## src/rtl/uart_pkg.sv

```systemverilog
// Shared UART definitions: receiver state encoding, frame width and default clocking.
// The PARITY state exists only when UART_RX_PARITY_EN is defined.
package uart_pkg;

  localparam int unsigned DATA_BITS     = 8;
  localparam int unsigned DEF_CLK_FREQ  = 50000000;
  localparam int unsigned DEF_BAUD      = 9600;

  typedef enum logic [2:0] {
    ST_IDLE,
    ST_START,
    ST_DATA,
`ifdef UART_RX_PARITY_EN
    ST_PARITY,
`endif
    ST_STOP
  } state_t;

endpackage

```

## src/rtl/uart_os_tick.sv

```systemverilog
// Free-running divider producing a one-clock oversample tick every
// CLK_FREQ/(BAUD*OVERSAMPLE) clocks.
module uart_os_tick
  import uart_pkg::*;
#(
  parameter int unsigned CLK_FREQ   = DEF_CLK_FREQ,
  parameter int unsigned BAUD       = DEF_BAUD,
  parameter int unsigned OVERSAMPLE = 16
) (
  input  logic i_clk,
  input  logic i_rst,
  output logic os_tick
);

  localparam int unsigned DIV = CLK_FREQ / (BAUD * OVERSAMPLE);
  localparam int unsigned CW  = (DIV > 1) ? $clog2(DIV) : 1;

  logic [CW-1:0] cnt;

  always_ff @(posedge i_clk) begin
    if (i_rst) begin
      cnt     <= '0;
      os_tick <= 1'b0;
    end else if (cnt == CW'(DIV - 1)) begin
      cnt     <= '0;
      os_tick <= 1'b1;
    end else begin
      cnt     <= cnt + CW'(1);
      os_tick <= 1'b0;
    end
  end

endmodule

```

## src/rtl/uart_rx.sv

```systemverilog
// Oversampling UART receiver, 8N1 by default; define UART_RX_PARITY_EN for 8E1
// (adds the PARITY state and drives parity_err).
module uart_rx
  import uart_pkg::*;
#(
  parameter int unsigned CLK_FREQ   = DEF_CLK_FREQ,
  parameter int unsigned BAUD       = DEF_BAUD,
  parameter int unsigned OVERSAMPLE = 16
) (
  input  logic                 i_clk,
  input  logic                 i_rst,
  input  logic                 i_rx,
  output logic [DATA_BITS-1:0] rx_data,
  output logic                 rx_valid,
  output logic                 frame_err,
  output logic                 parity_err
);

  localparam int unsigned TW = $clog2(OVERSAMPLE);
  localparam logic [TW-1:0] HALF = TW'(OVERSAMPLE / 2 - 1);
  localparam logic [TW-1:0] LAST = TW'(OVERSAMPLE - 1);

  logic                 os_tick;
  logic                 rx_meta;
  logic                 rx_s;
  logic                 rx_prev;
  state_t               state;
  logic [TW-1:0]        tick_cnt;
  logic [2:0]           bit_idx;
  logic [DATA_BITS-1:0] shreg;
  logic                 brk;

  uart_os_tick #(
    .CLK_FREQ   (CLK_FREQ),
    .BAUD       (BAUD),
    .OVERSAMPLE (OVERSAMPLE)
  ) u_tick (
    .i_clk   (i_clk),
    .i_rst   (i_rst),
    .os_tick (os_tick)
  );

  // Two-flop synchroniser plus one delayed copy for falling-edge detection.
  always_ff @(posedge i_clk) begin
    if (i_rst) begin
      rx_meta <= 1'b1;
      rx_s    <= 1'b1;
      rx_prev <= 1'b1;
    end else begin
      rx_meta <= i_rx;
      rx_s    <= rx_meta;
      rx_prev <= rx_s;
    end
  end

`ifdef UART_RX_PARITY_EN
  logic par_bad;
  logic par_err_q;
  assign parity_err = par_err_q;
`else
  assign parity_err = 1'b0;
`endif

  always_ff @(posedge i_clk) begin
    if (i_rst) begin
      state     <= ST_IDLE;
      tick_cnt  <= '0;
      bit_idx   <= '0;
      shreg     <= '0;
      brk       <= 1'b0;
      rx_data   <= '0;
      rx_valid  <= 1'b0;
      frame_err <= 1'b0;
`ifdef UART_RX_PARITY_EN
      par_bad   <= 1'b0;
      par_err_q <= 1'b0;
`endif
    end else begin
      rx_valid  <= 1'b0;
      frame_err <= 1'b0;
`ifdef UART_RX_PARITY_EN
      par_err_q <= 1'b0;
`endif
      case (state)
        ST_IDLE: begin
          brk <= 1'b0;
          if (rx_prev && !rx_s) begin
            tick_cnt <= '0;
            state    <= ST_START;
          end
        end

        // Re-check the line mid start bit to reject short glitches.
        ST_START: if (os_tick) begin
          if (tick_cnt == HALF) begin
            if (rx_s) begin
              state <= ST_IDLE;
            end else begin
              tick_cnt <= '0;
              bit_idx  <= '0;
              state    <= ST_DATA;
            end
          end else begin
            tick_cnt <= tick_cnt + TW'(1);
          end
        end

        ST_DATA: if (os_tick) begin
          if (tick_cnt == LAST) begin
            tick_cnt <= '0;
            shreg    <= {rx_s, shreg[DATA_BITS-1:1]};
            bit_idx  <= bit_idx + 3'd1;
            if (bit_idx == 3'd7) begin
`ifdef UART_RX_PARITY_EN
              state <= ST_PARITY;
`else
              state <= ST_STOP;
`endif
            end
          end else begin
            tick_cnt <= tick_cnt + TW'(1);
          end
        end

`ifdef UART_RX_PARITY_EN
        ST_PARITY: if (os_tick) begin
          if (tick_cnt == LAST) begin
            tick_cnt <= '0;
            par_bad  <= rx_s ^ (^shreg);
            state    <= ST_STOP;
          end else begin
            tick_cnt <= tick_cnt + TW'(1);
          end
        end
`endif

        // After a low stop bit, wait for the line to return high (break hold).
        ST_STOP: begin
          if (brk) begin
            if (rx_s) begin
              brk   <= 1'b0;
              state <= ST_IDLE;
            end
          end else if (os_tick) begin
            if (tick_cnt == LAST) begin
              tick_cnt <= '0;
              rx_data  <= shreg;
              if (!rx_s) begin
                frame_err <= 1'b1;
                brk       <= 1'b1;
              end else begin
`ifdef UART_RX_PARITY_EN
                if (par_bad) par_err_q <= 1'b1;
                else         rx_valid  <= 1'b1;
`else
                rx_valid <= 1'b1;
`endif
                state <= ST_IDLE;
              end
            end else begin
              tick_cnt <= tick_cnt + TW'(1);
            end
          end
        end

        default: state <= ST_IDLE;
      endcase
    end
  end

endmodule
```

## config.mk

```make
export PLATFORM = ihp-sg13g2
export DESIGN_NAME = uart_rx
export DESIGN_NICKNAME = d
export VERILOG_FILES = /design/src/rtl/uart_pkg.sv /design/src/rtl/uart_os_tick.sv /design/src/rtl/uart_rx.sv
export SDC_FILE = /design/constraint.sdc
export NUM_CORES = 1
export LEC_CHECK = 0
export BUFFER_PORTS_ARGS = -buffer_cell sg13g2_buf_2
export CAP_MARGIN = 20
export CORE_MARGIN = 20
export CORE_UTILIZATION = 50
export CTS_CLUSTER_SIZE = 7
export DETAILED_ROUTE_END_ITERATION = 7
export PLACE_DENSITY = 0.75
export SLEW_MARGIN = 20
export SYNTH_ARGS = -nofsm -noshare
export SYNTH_HDL_FRONTEND = slang
export SYNTH_HIERARCHICAL = 1
export SYNTH_SLANG_ARGS = --single-unit
```

## constraint.sdc

```tcl
create_clock -name i_clk -period 1.95 [get_ports i_clk]
set_clock_uncertainty 0.15 [all_clocks]
set_input_delay 0.0975 -clock i_clk [delete_from_list [all_inputs] [get_ports i_clk]]
set_output_delay 0.0975 -clock i_clk [all_outputs]
set_load 0.01 [all_outputs]
```

After elaboration in Yosys (flattened, before gate mapping). Index checks and enable logic that the tools add are counted.

$add $sub $neg: 3. $mul: 0. Divide/modulo/power cells: 0. Order comparisons: 0. Equal/unequal tests: 18. Shifts and indexed selects: 0. Muxes and demuxes: 33. Bitwise logic cells: 4. Reductions and logical operators: 14.

Operators by type and width (number): two-way mux 3 bit (15); two-way mux 4 bit (7); case mux 4 bit (4 select lines) (1); != test 2 bit, second input constant (6); case mux 3 bit (4 select lines) (1); adder 9 x 1 -> 9 bit, second input constant (1); equality test 9 bit, second input constant (1); AND reduction 8 bit (1); equality test 3 x 2 -> 1 bit, second input constant (2); two-way mux 1 bit (6); != test 3 bit, second input constant (2); case mux 3 bit (2 select lines) (1); AND reduction 6 bit (1); AND reduction 5 bit (1); OR reduction 5 bit (1); adder 4 x 1 -> 4 bit, second input constant (1); equality test 4 x 3 -> 1 bit, second input constant (1); equality test 4 bit, second input constant (1); != test 2 x 1 -> 1 bit, second input constant (2); inverter 1 bit (4); AND reduction 4 bit (1); nonzero test 2 bit (2); nonzero test 4 bit (1); adder 3 x 1 -> 3 bit, second input constant (1); other kinds (11) (11).

Bits in registers: 42. Latch bits: 0. Bits in writable memories: 0. ROM bits: 0. Input bits: 3. Output and inout bits: 11. Word-level logic and storage cells: 85. Memories: 0.

Depth between registers and ports, before layout. Gate-level depths: netlist (run 1).

Depth after elaboration: 5. Gate-level depth with buffers: 6. Depth with buffers taken out: 4.

Modules after synthesis. Netlist (run 1), hierarchy kept.

Modules (own cells, without submodules): uart_rx (times used 1, cells an instance 180, area each 2870.3 um^2, seq. area each 1518.7 um^2); uart_os_tick (times used 1, cells an instance 45, area each 849.1 um^2, seq. area each 489.9 um^2).

Worst setup path after synthesis (run 1). Ideal clock, no wire load.

Path type: reg2reg. Start: register tick_cnt[1]. End: register rx_data[3]. Library setup time: 0.126 ns. Arrival time: 0.919 ns. Data required time: 1.674 ns. Setup slack: 0.755 ns. Cell stages (with the launch flop): 7. Path buffers: 2. Period minus slack after synthesis: 1.195 ns. Cells stage by stage: dfrbpq_1 nand3_1 buf_4 nor4_2 buf_8 nand2b_1 a21oi_1.

Word-level cells in the longest chain between the ends: 2.

Ends and longest elaborated chain: start, declared (RTL line uart_rx.sv:28) `logic [TW-1:0] tick_cnt;`; start signal, assigned (RTL line uart_rx.sv:104) `tick_cnt <= tick_cnt + TW'(1);`; start signal, assigned (RTL line uart_rx.sv:121) `tick_cnt <= tick_cnt + TW'(1);`; start signal, assigned (RTL line uart_rx.sv:161) `tick_cnt <= tick_cnt + TW'(1);`; equality test 4 bit (RTL line uart_rx.sv:145) `if (tick_cnt == LAST) begin`; AND reduction 4 bit (no line); end signal, assigned (RTL line uart_rx.sv:147) `rx_data <= shreg;`; end, declared (RTL line uart_rx.sv:13) `output logic [DATA_BITS-1:0] rx_data,`.

Every way passes these cells. A chain may end at the register's enable or synchronous reset.

Worst setup path in the final report (run 1).
Start: register tick_cnt[1]. End: register rx_data[4].

The elaborated chain is that of the path after synthesis.

==> results of run 1 <==
==> registers in the layout (all words and copies together) (netlist names) <==
register,count
tick_cnt,4
frame_err,1
rx_data,8
bit_idx,3
rx_meta,1
rx_s,1
u_tick/cnt,9
rx_prev,1
rx_valid,1
brk,1
state,2
u_tick/os_tick,1
shreg,8
==> repair_timing <==
action                     4_1_cts  5_1_grt
setup endpoints to repair        0        0
hold endpoints to repair         4        0
hold buffers                     3        0
==> per-layer routing <==
layer,share of wire,GRT usage
Metal2,0.58,0.146
Metal3,0.38,0.0700
Metal4,0.041,0
Metal5,0,0
==> worst max-delay path, stage by stage, from the launching register on <==
cell and delay (ps):
dfrbpq_1 240, nand3_1 320, nor4_2 320, buf_1 200
nand2_1 100, a21oi_1 80
==> Yosys cell counts, types with 3 or more instances <==
master / instances / area [sq um]
or2_1: 4 / 36.3
buf_2: 3 / 27.2
nand4_1: 5 / 54.4
inv_1: 9 / 49.0
a21oi_1: 22 / 200
nand3_1: 10 / 90.7
dfrbpq_1: 41 / 2010
nand2_1: 32 / 232
buf_1: 5 / 36.3
xnor2_1: 3 / 43.5
nor3_1: 7 / 63.5
xor2_1: 5 / 72.6
o21ai_1: 9 / 81.6
a21o_1: 4 / 50.8
a221oi_1: 3 / 43.5
nor2b_1: 4 / 36.3
nand2b_1: 23 / 209
nor2_1: 15 / 109
==> logic make-up after synthesis <==
logic type / share of synthesized area
AND/OR/NAND/NOR: 0.269
flip-flops: 0.540
AO/OA/AOI/OAI: 0.107
buffers and inverters: 0.0424
XOR/XNOR: 0.0312
other: 0.00585
multiplexers: 0.00488
==> power by group through the flow <==
stage          sequential (mW)  clock [mW]  combinational, mW
2_1_floorplan             1.16           0             0.0387
3_3_place_gp              1.16           0             0.0493
3_5_place_dp              1.16           0             0.0504
4_1_cts                   1.14       0.388             0.0540
5_1_grt                   1.14       0.427             0.0625
6_report                  1.15       0.373             0.0558
==> how the worst max path moves through the flow <==
stage	from	to	slack (ps)	cells past startpoint
floorplan	tick_cnt[1]$_SDFFE_PP0P_	rx_data[3]$_SDFFE_PP0P_	760	6
global placement	tick_cnt[1]$_SDFFE_PP0P_	rx_data[2]$_SDFFE_PP0P_	480	5
detailed placement	tick_cnt[1]$_SDFFE_PP0P_	rx_data[0]$_SDFFE_PP0P_	460	5
CTS	tick_cnt[1]$_SDFFE_PP0P_	rx_data[4]$_SDFFE_PP0P_	430	5
global route	tick_cnt[1]$_SDFFE_PP0P_	rx_data[4]$_SDFFE_PP0P_	270	5
finish	tick_cnt[1]$_SDFFE_PP0P_	rx_data[4]$_SDFFE_PP0P_	410	5
==> area by class of cell <==
cell class	instances	area, sq um	area share
clock buffer	9	131	0.0303
clock inverter	7	38.1	0.00883
inverter	10	56.2	0.0130
multi-input combinational	161	1530	0.355
sequential	41	2010	0.466
tie	42	305	0.0706
timing repair buffer	27	245	0.0568
==> metrics by stage <==
stage                      util  cells  setup slack [ps]  hold slack (ps)
final                     0.604    297               411              141
after global routing      0.604    297               270              160
after CTS                 0.604    297               425              143
after detailed placement  0.573    278               461              119
after global placement    0.573    278               485              117
after floorplan               -    264               755             3.35
==> results.py, run 1 <==
metrics = {
    "final_layout": {
        "nets": 295,
        "syn_to_final_growth_pct": 16.0,
        "num-fill-cells": 396,
        "design_area_sq_um": 4310,
        "diodes": 0,
        "final_cell_mix": "dfrbpq_1, tiehi, nand2_1",
        "layout-drive-gt1-share": 0.0909,
    },
    "clock_network": {
        "cts_setup_buffers": 0,
        "cts_resized": 0,
        "clkTransAtPathRegs_ps": 40,
        "cts_buffers": 9,
        "cts_tree": "done",
        "cts_max_level": 3,
        "clockRootBuffer": "buf_4",
        "clk_latency_ps": 230,
        "clock_sinks": 41,
        "clk_path_buf_depth": 2,
    },
    "power_and_ir_drop": {
        "ir_drop_mv": 3.26,
        "clockPowerShare": 0.237,
        "leakagePower_nw": 189,
        "p_total_mw": 1.57,
        "internal_power_mw": 1.34,
        "swShare": 0.150,
        "power_frac_seq": 0.727,
        "pwr-share-comb": 0.035,
        "power.switching_mw": 0.235,
        "power.density_nw_per_um2": 365,
    },
    "global_routing": {
        "grt_use_total": 0.0515,
        "grt_antenna_before_repair": 0,
        "grt_max_degree": 9,
        "overflow": 0,
        "grt_pass1_wl_um": 9170,
        "grt_pass1_vias": 1582,
    },
    "worst_setup_path": {
        "cp.required_ps": 1900,
        "rrSetupSlack_ps": 410,
        "critPathLaunchType": "flip-flop",
        "reg2reg_depth": 5,
        "r2r-end": "rx_data[4]$_SDFFE_PP0P_",
        "crit_type": "reg2reg",
        "path_max_fanout": 8,
        "r2r_start": "tick_cnt[1]$_SDFFE_PP0P_",
        "crit_path_end_kind": "flip-flop",
        "cp.arrival_ps": 1490,
    },
    "floorplanning": {
        "die_area_sq_um": 15900,
        "start_util": 0.521,
        "fp-row-count": 22,
        "pin_count": 14,
        "taps": 0,
        "core_sq_um": 7150,
        "die_w_um": 126,
        "die_h_um": 126,
    },
    "detailed_routing": {
        "drcViolationCount": 0,
        "first_iter_violations": 89,
        "via_count": 1578,
        "wl_metal2_um": 3200,
        "wl_per_cell_um": 18.6,
        "wl_metal4_um": 228,
        "drtAntennaViolNets": 0,
        "wl_metal3_um": 2100,
        "drtPass1Iterations": 4,
        "wirelength_um": 5520,
        "vias_per_cell": 5.31,
    },
    "place": {
        "post_dp_cell_area_sq_um": 4100,
        "gp_congestion": 0.463,
        "io_buffers": 12,
        "hpwl_um": 4150,
    },
    "min_path": {
        "whs_endpoint": "rx_s$_SDFF_PP1_",
        "min_from": "rx_meta$_SDFF_PP1_",
        "min_path_cells": 1,
        "hold_path.class": "reg2reg",
    },
    "yosys": {
        "ys_ff_latch": 41,
        "netlist_area_sq_um": 3720,
        "yosysUniqueCellTypes": 34,
        "ys_warn_count": 4,
        "syn_area_per_cell_sq_um": 16.5,
        "ys.flop_type": "dfrbpq_1",
        "ys_seq_area_frac": 0.540,
        "syn_inst": 225,
    },
    "sta": {
        "finalSetupTns_ps": 0,
        "fanout_violations": 0,
        "hold_viol": 0,
        "tightest_slew_ps": 405,
        "slew-limit-headroom": 0.839,
        "fin_crit_sh": 0.789,
        "setup_viol": 0,
        "rsz0062_at_grt": "no",
        "maxSlewViolCount": 0,
        "min_period_ps": 1540,
        "max_clock_freq_mhz": 650,
    },
    "run": {
        "maxCapViolations": 0,
    },
    "status": {
        "status": "complete, no violations",
    },
}
Power figures use the tool's default switching activity.
==> run 2: changes to the inputs <==
PLACE_DENSITY = 0.78   (was 0.75)
clock period = 1.25 ns   (was 1.95 ns; I/O delays follow)
==> run 2 against run 1 <==
Non-clock buffer count is 17 higher. Global-route usage down 0.12 points. Largest power group unchanged. Die area unchanged.
==> results.py, run 2 (same netlist as run 1, synthesis figures left out) <==
metrics = {
    "sta": {
        "min_period_ps": 1230,
        "slew-limit-headroom": 0.882,
        "tightest_slew_ps": 297,
        "hold_slack_ps": 137,
        "maxSlewViolCount": 0,
        "fin_ws_ps": 15.7,
        "fanout_violations": 0,
        "setup_viol": 0,
        "fin_crit_sh": 0.987,
        "rsz0062_at_grt": "yes",
        "max_clock_freq_mhz": 810,
        "hold_viol": 0,
    },
    "global_routing": {
        "grt_use_total": 0.0502,
        "grt_max_degree": 9,
        "overflow": 0,
        "grt_pass1_vias": 1695,
        "grt_antenna_before_repair": 0,
        "grt_pass1_wl_um": 9060,
    },
    "final_layout": {
        "seqCellArea_sq_um": 2010,
        "diodes": 0,
        "syn_to_final_growth_pct": 20.4,
        "final_common_cell": "tiehi",
        "num-fill-cells": 373,
        "nets": 312,
        "design_area_sq_um": 4480,
        "layout.cells.non_filler": 314,
        "layout-drive-gt1-share": 0.121,
        "final_cell_mix": "tiehi, dfrbpq_1, nand2_1",
        "multi_input_area_sq_um": 1530,
        "reg.largest.list": "u_tick/cnt: 9 flops, rx_data: 8 flops, shreg: 8 flops",
        "largest_reg_flops": 9,
        "regMostFlops": "u_tick/cnt",
    },
    "power_and_ir_drop": {
        "power_frac_seq": 0.728,
        "clockPowerShare": 0.236,
        "internal_power_mw": 2.09,
        "power.switching_mw": 0.366,
        "leakagePower_nw": 185,
        "ir_drop_mv": 4.23,
        "pwr-share-comb": 0.036,
        "swShare": 0.149,
        "power.density_nw_per_um2": 549,
        "p_total_mw": 2.46,
    },
    "detailed_routing": {
        "wirelength_um": 5370,
        "vias_per_cell": 5.27,
        "via_count": 1656,
        "drcViolationCount": 0,
        "first_iter_violations": 45,
        "drtPass1Iterations": 4,
        "wl_per_cell_um": 17.1,
        "drtAntennaViolNets": 0,
    },
    "floorplanning": {
        "taps": 0,
        "core_sq_um": 7150,
        "start_util": 0.521,
        "pin_count": 14,
        "die_h_um": 126,
        "fp-row-count": 22,
        "die_area_sq_um": 15900,
        "die_w_um": 126,
    },
    "worst_setup_path": {
        "crit_path_end_kind": "flip-flop",
        "rrSetupSlack_ps": 20,
        "path_max_fanout": 7,
        "critPathLaunchType": "flip-flop",
        "cp.arrival_ps": 1180,
        "cp.required_ps": 1200,
        "r2r_start": "tick_cnt[1]$_SDFFE_PP0P_",
        "crit_type": "reg2reg",
        "cp-startpoint": "tick_cnt[1]$_SDFFE_PP0P_",
    },
    "clock_network": {
        "clk_latency_ps": 230,
        "clock_sinks": 41,
        "cts_buffers": 9,
        "clockRootBuffer": "buf_4",
        "cts_tree": "done",
        "cts_max_level": 3,
        "clk_path_buf_depth": 2,
        "clkTransAtPathRegs_ps": 40,
    },
    "place": {
        "post_dp_cell_area_sq_um": 4220,
        "gp_congestion": 0.456,
        "io_buffers": 12,
        "place_ws_ps": -27.6,
        "placed_cells": 293,
        "hpwl_um": 4060,
    },
    "min_path": {
        "min_from": "rx_meta$_SDFF_PP1_",
        "hold_path.class": "reg2reg",
    },
    "status": {
        "status": "complete, no violations",
    },
    "run": {
        "maxCapViolations": 0,
    },
}
run 2: power groups by stage:
stage	logic (mW)	clock network (mW)	registers (mW)
6_report	0.0886	0.581	1.79
3_5_place_dp	0.0829	0	1.81
2_1_floorplan	0.0603	0	1.81
3_3_place_gp	0.0814	0	1.81
4_1_cts	0.0870	0.599	1.79
5_1_grt	0.101	0.657	1.79
run 2: path summary, 6_finish.rpt:
| check | to | cells past startpoint |
|---|---|---|
| worst min register to register | rx_s$_SDFF_PP1_ | 1 |
| worst max-delay path | bit_idx[0]$_SDFFE_PP0P_ | 6 |
| worst min-delay path | rx_s$_SDFF_PP1_ | 1 |
| worst max register to register | bit_idx[0]$_SDFFE_PP0P_ | 6 |
run 2: layer usage:
metal   wire length (um)  global-route usage
Metal2              3080               0.135
Metal3              2190              0.0739
Metal4                98                   0
Metal5                 0                   0
run 2: through the flow:
stage	util	TNS, ps
global route	0.627	-309
floorplan	-	0
detailed placement	0.591	-130
finish	0.627	0
CTS	0.622	0
global placement	0.591	-59.0
run 2: area by class of cell:
type                            instances  share of cell area
Clock buffer                            9              0.0292
Multi-Input combinational cell        161               0.343
Sequential cell                        41               0.450
Tie cell                               42              0.0680
Clock inverter                          7             0.00851
Timing Repair Buffer                   44              0.0895
Inverter                               10              0.0126
run 2: what timing repair did:
| action | in CTS | in global routing |
|---|---|---|
| setup buffers | 2 | 2 |
| resized for setup | 0 | 10 |
| pin swaps | 1 | 4 |
| endpoints found under the setup margin | 8 | 20 |
| hold buffers | 2 | 0 |
| cloned | 0 | 0 |
| endpoints found under the hold margin | 5 | 0 |
run 2: worst max-delay path, cell delays in order (launching register included):
cell and delay [ps]:
dfrbpq_1 190, nand3_1 170, buf_2 130, nor3_2 170, buf_2 160, nand2_1 60, a21oi_1 80
==> run 3: changes to the inputs <==
ABC_AREA = 1   (was not set)
SETUP_SLACK_MARGIN = 0.2   (was not set)
==> run 3 against run 2 <==
Wire length up 14%. Cell area grew 4.1%. Worst hold slack worse by 9.2 ps. First-iteration DRC count up 78%. Synthesized cell count is 1.8% higher. Total power up 28%. Highest routed layer unchanged. Via count is 3.2% higher. Critical endpoint is now tick_cnt[1]$_SDFFE_PP0P_.
==> results.py, run 3 <==
metrics = {
    "yosys": {
        "synth_commonest_cells": "dfrbpq_1, inv_1, nor2_1",
        "post-synth-top-area-cell": "dfrbpq_1",
        "syn_area_per_cell_sq_um": 15.6,
        "synth_area_leaders": "dfrbpq_1, o21ai_1, a21oi_1",
        "ys.flop_type": "dfrbpq_1",
        "yosysMostFrequentCell": "dfrbpq_1",
        "netlist_area_sq_um": 3570,
        "ys_seq_area_frac": 0.562,
        "yosysUniqueCellTypes": 24,
        "yosysTopAreaCellShare": 0.562,
        "syn_inst": 229,
        "ys_ff_latch": 41,
        "ys_warn_count": 4,
    },
    "detailed_routing": {
        "drtPass1Iterations": 4,
        "wl_per_cell_um": 18.2,
        "wl_metal4_um": 194,
        "wirelength_um": 6140,
        "wl_metal2_um": 3630,
        "drtAntennaViolNets": 0,
        "drcViolationCount": 0,
        "first_iter_violations": 80,
        "wl_metal3_um": 2320,
        "vias_per_cell": 5.07,
        "via_count": 1709,
    },
    "final_layout": {
        "final_common_cell": "tiehi",
        "diodes": 0,
        "layout.cells.non_filler": 337,
        "syn_to_final_growth_pct": 30.5,
        "fin_util": 0.699,
        "final_cell_mix": "tiehi, inv_1, dfrbpq_1",
        "seqCellArea_sq_um": 2020,
        "regMostFlops": "u_tick/cnt",
        "nets": 335,
        "num-fill-cells": 323,
        "reg.largest.list": "u_tick/cnt: 9 flops, rx_data: 8 flops, shreg: 8 flops",
        "design_area_sq_um": 4660,
        "multi_input_area_sq_um": 1390,
        "layout-drive-gt1-share": 0.255,
        "largest_reg_flops": 9,
    },
    "worst_setup_path": {
        "worst_path_max_delay_cell": "dfrbpq_2",
        "cp-startpoint": "state[1]$_SDFFE_PP0P_",
        "r2r_start": "state[1]$_SDFFE_PP0P_",
        "path_max_fanout": 5,
        "slowest_delay_ps": 220,
        "critPathLaunchType": "flip-flop",
        "worstPathCellList": "inv_2 > nand2_2 > a22oi_1 > nand3_1 > buf_1 > o21ai_1 > nor2_1",
        "cp.required_ps": 1210,
        "crit_type": "reg2reg",
        "cp.arrival_ps": 1200,
        "crit_path_end_kind": "flip-flop",
    },
    "floorplanning": {
        "fp-row-count": 21,
        "die_area_sq_um": 15500,
        "pin_count": 14,
        "core_sq_um": 6670,
        "start_util": 0.536,
        "die_h_um": 125,
        "die_w_um": 125,
        "taps": 0,
    },
    "power_and_ir_drop": {
        "power.density_nw_per_um2": 676,
        "ir_drop_mv": 3.83,
        "leakagePower_nw": 150,
    },
    "status": {
        "status": "complete, no violations",
    },
    "place": {
        "placed_cells": 289,
        "hpwl_um": 4030,
        "gp_congestion": 0.470,
        "post_dp_cell_area_sq_um": 4020,
        "io_buffers": 12,
    },
    "clock_network": {
        "clock_sinks": 41,
        "clockRootBuffer": "buf_4",
        "clk_latency_ps": 230,
        "cts_tree": "done",
        "cts_buffers": 9,
        "clk_path_buf_depth": 2,
        "clkTransAtPathRegs_ps": 40,
        "cts_max_level": 3,
    },
    "sta": {
        "max_clock_freq_mhz": 810,
        "rsz0062_at_grt": "yes",
        "finalSetupTns_ps": 0,
        "hold_viol": 0,
        "slew-limit-headroom": 0.923,
        "setup_viol": 0,
        "fanout_violations": 0,
        "min_period_ps": 1240,
        "fin_crit_sh": 0.988,
        "tightest_slew_ps": 192,
        "maxSlewViolCount": 0,
    },
    "global_routing": {
        "grt_util_metal2": 0.159,
        "grt_max_degree": 9,
        "grt_pass1_vias": 1620,
        "grt_antenna_before_repair": 0,
        "grt_use_total": 0.0546,
        "grt_pass1_wl_um": 9500,
        "grt_util_metal3": 0.0712,
        "top_usage_layer": "Metal2",
        "use_metal4": 0,
        "overflow": 0,
    },
    "min_path": {
        "hold_path.class": "reg2reg",
        "min_from": "rx_meta$_SDFF_PP1_",
    },
    "run": {
        "maxCapViolations": 0,
    },
}
==> run 3: changes by cell type in the layout (fill, tap and decap cells not counted), moves of 8 or more <==
cell | previous run | this run
nand2b_1 | 23 | 3
inv_1 | 16 | 34
nand2_1 | 32 | 15
o21ai_1 | 9 | 24
nand2_2 | 0 | 10
nor2_2 | 2 | 10
==> run 3: kinds of logic after synthesis <==
family | after synthesis | synth area share
and+or+nand+nor | 97 | 0.238
AOI/OAI and AO/OA | 48 | 0.122
DFF | 41 | 0.562
buffers and inverters | 40 | 0.0721
other | 3 | 0.00609
==> run 3: worst max-delay path: cells and delay by family, from the launching register on <==
kind	cells	cell delay [ps]
flops	1	220
compound gates	2	220
buf+inv	2	180
simple gates	3	350
==> run 3: layer usage <==
layer | up-vias | share of wire
Metal5 | - | 0
Metal4 | 0 | 0.032
Metal3 | 48 | 0.38
Metal2 | 719 | 0.59
Metal1 | 942 | -
==> run 3: metrics by stage <==
| stage | total power [mW] | hold slack, ps | setup slack [ps] |
|---|---|---|---|
| 2_1_floorplan | 2.28 | -34.8 | 178 |
| 3_3_place_gp | 2.36 | 72.4 | 38.1 |
| 3_5_place_dp | 2.37 | 75.9 | 10.9 |
| 4_1_cts | 3.04 | 134 | 68.3 |
| 5_1_grt | 3.29 | 148 | -67.2 |
| 6_report | 3.15 | 128 | 14.7 |
==> run 3: timing repair <==
action,4_1_cts,5_1_grt
setup buffers,16,14
setup endpoints to repair,29,34
endpoints found under the hold margin,5,0
hold buffers,2,0
pin swaps,12,16
gates resized for setup,30,21
==> run 3: path summary, 6_finish.rpt <==
kind / endpoint / slack (ps) / cells past startpoint
max: tick_cnt[1]$_SDFFE_PP0P_ / 10 / 7
max reg2reg: tick_cnt[1]$_SDFFE_PP0P_ / 10 / 7
min: rx_s$_SDFF_PP1_ / 130 / 1
min reg2reg: rx_s$_SDFF_PP1_ / 130 / 1
==> run 3: final cells by class <==
| class | instances | area share |
|---|---|---|
| tie cells | 42 | 0.0654 |
| flip-flops and latches | 41 | 0.433 |
| repair buffers | 57 | 0.121 |
| inverters | 36 | 0.0463 |
| clock buffers | 9 | 0.0280 |
| clock inverters | 7 | 0.00817 |
| multi-input cells | 145 | 0.297 |
==> run 3: power breakdown <==
| group | internal [mW] | switching [mW] |
|---|---|---|
| Clock | 0.281 | 0.306 |
| Combinational | 0.275 | 0.405 |
| Sequential | 1.84 | 0.0398 |
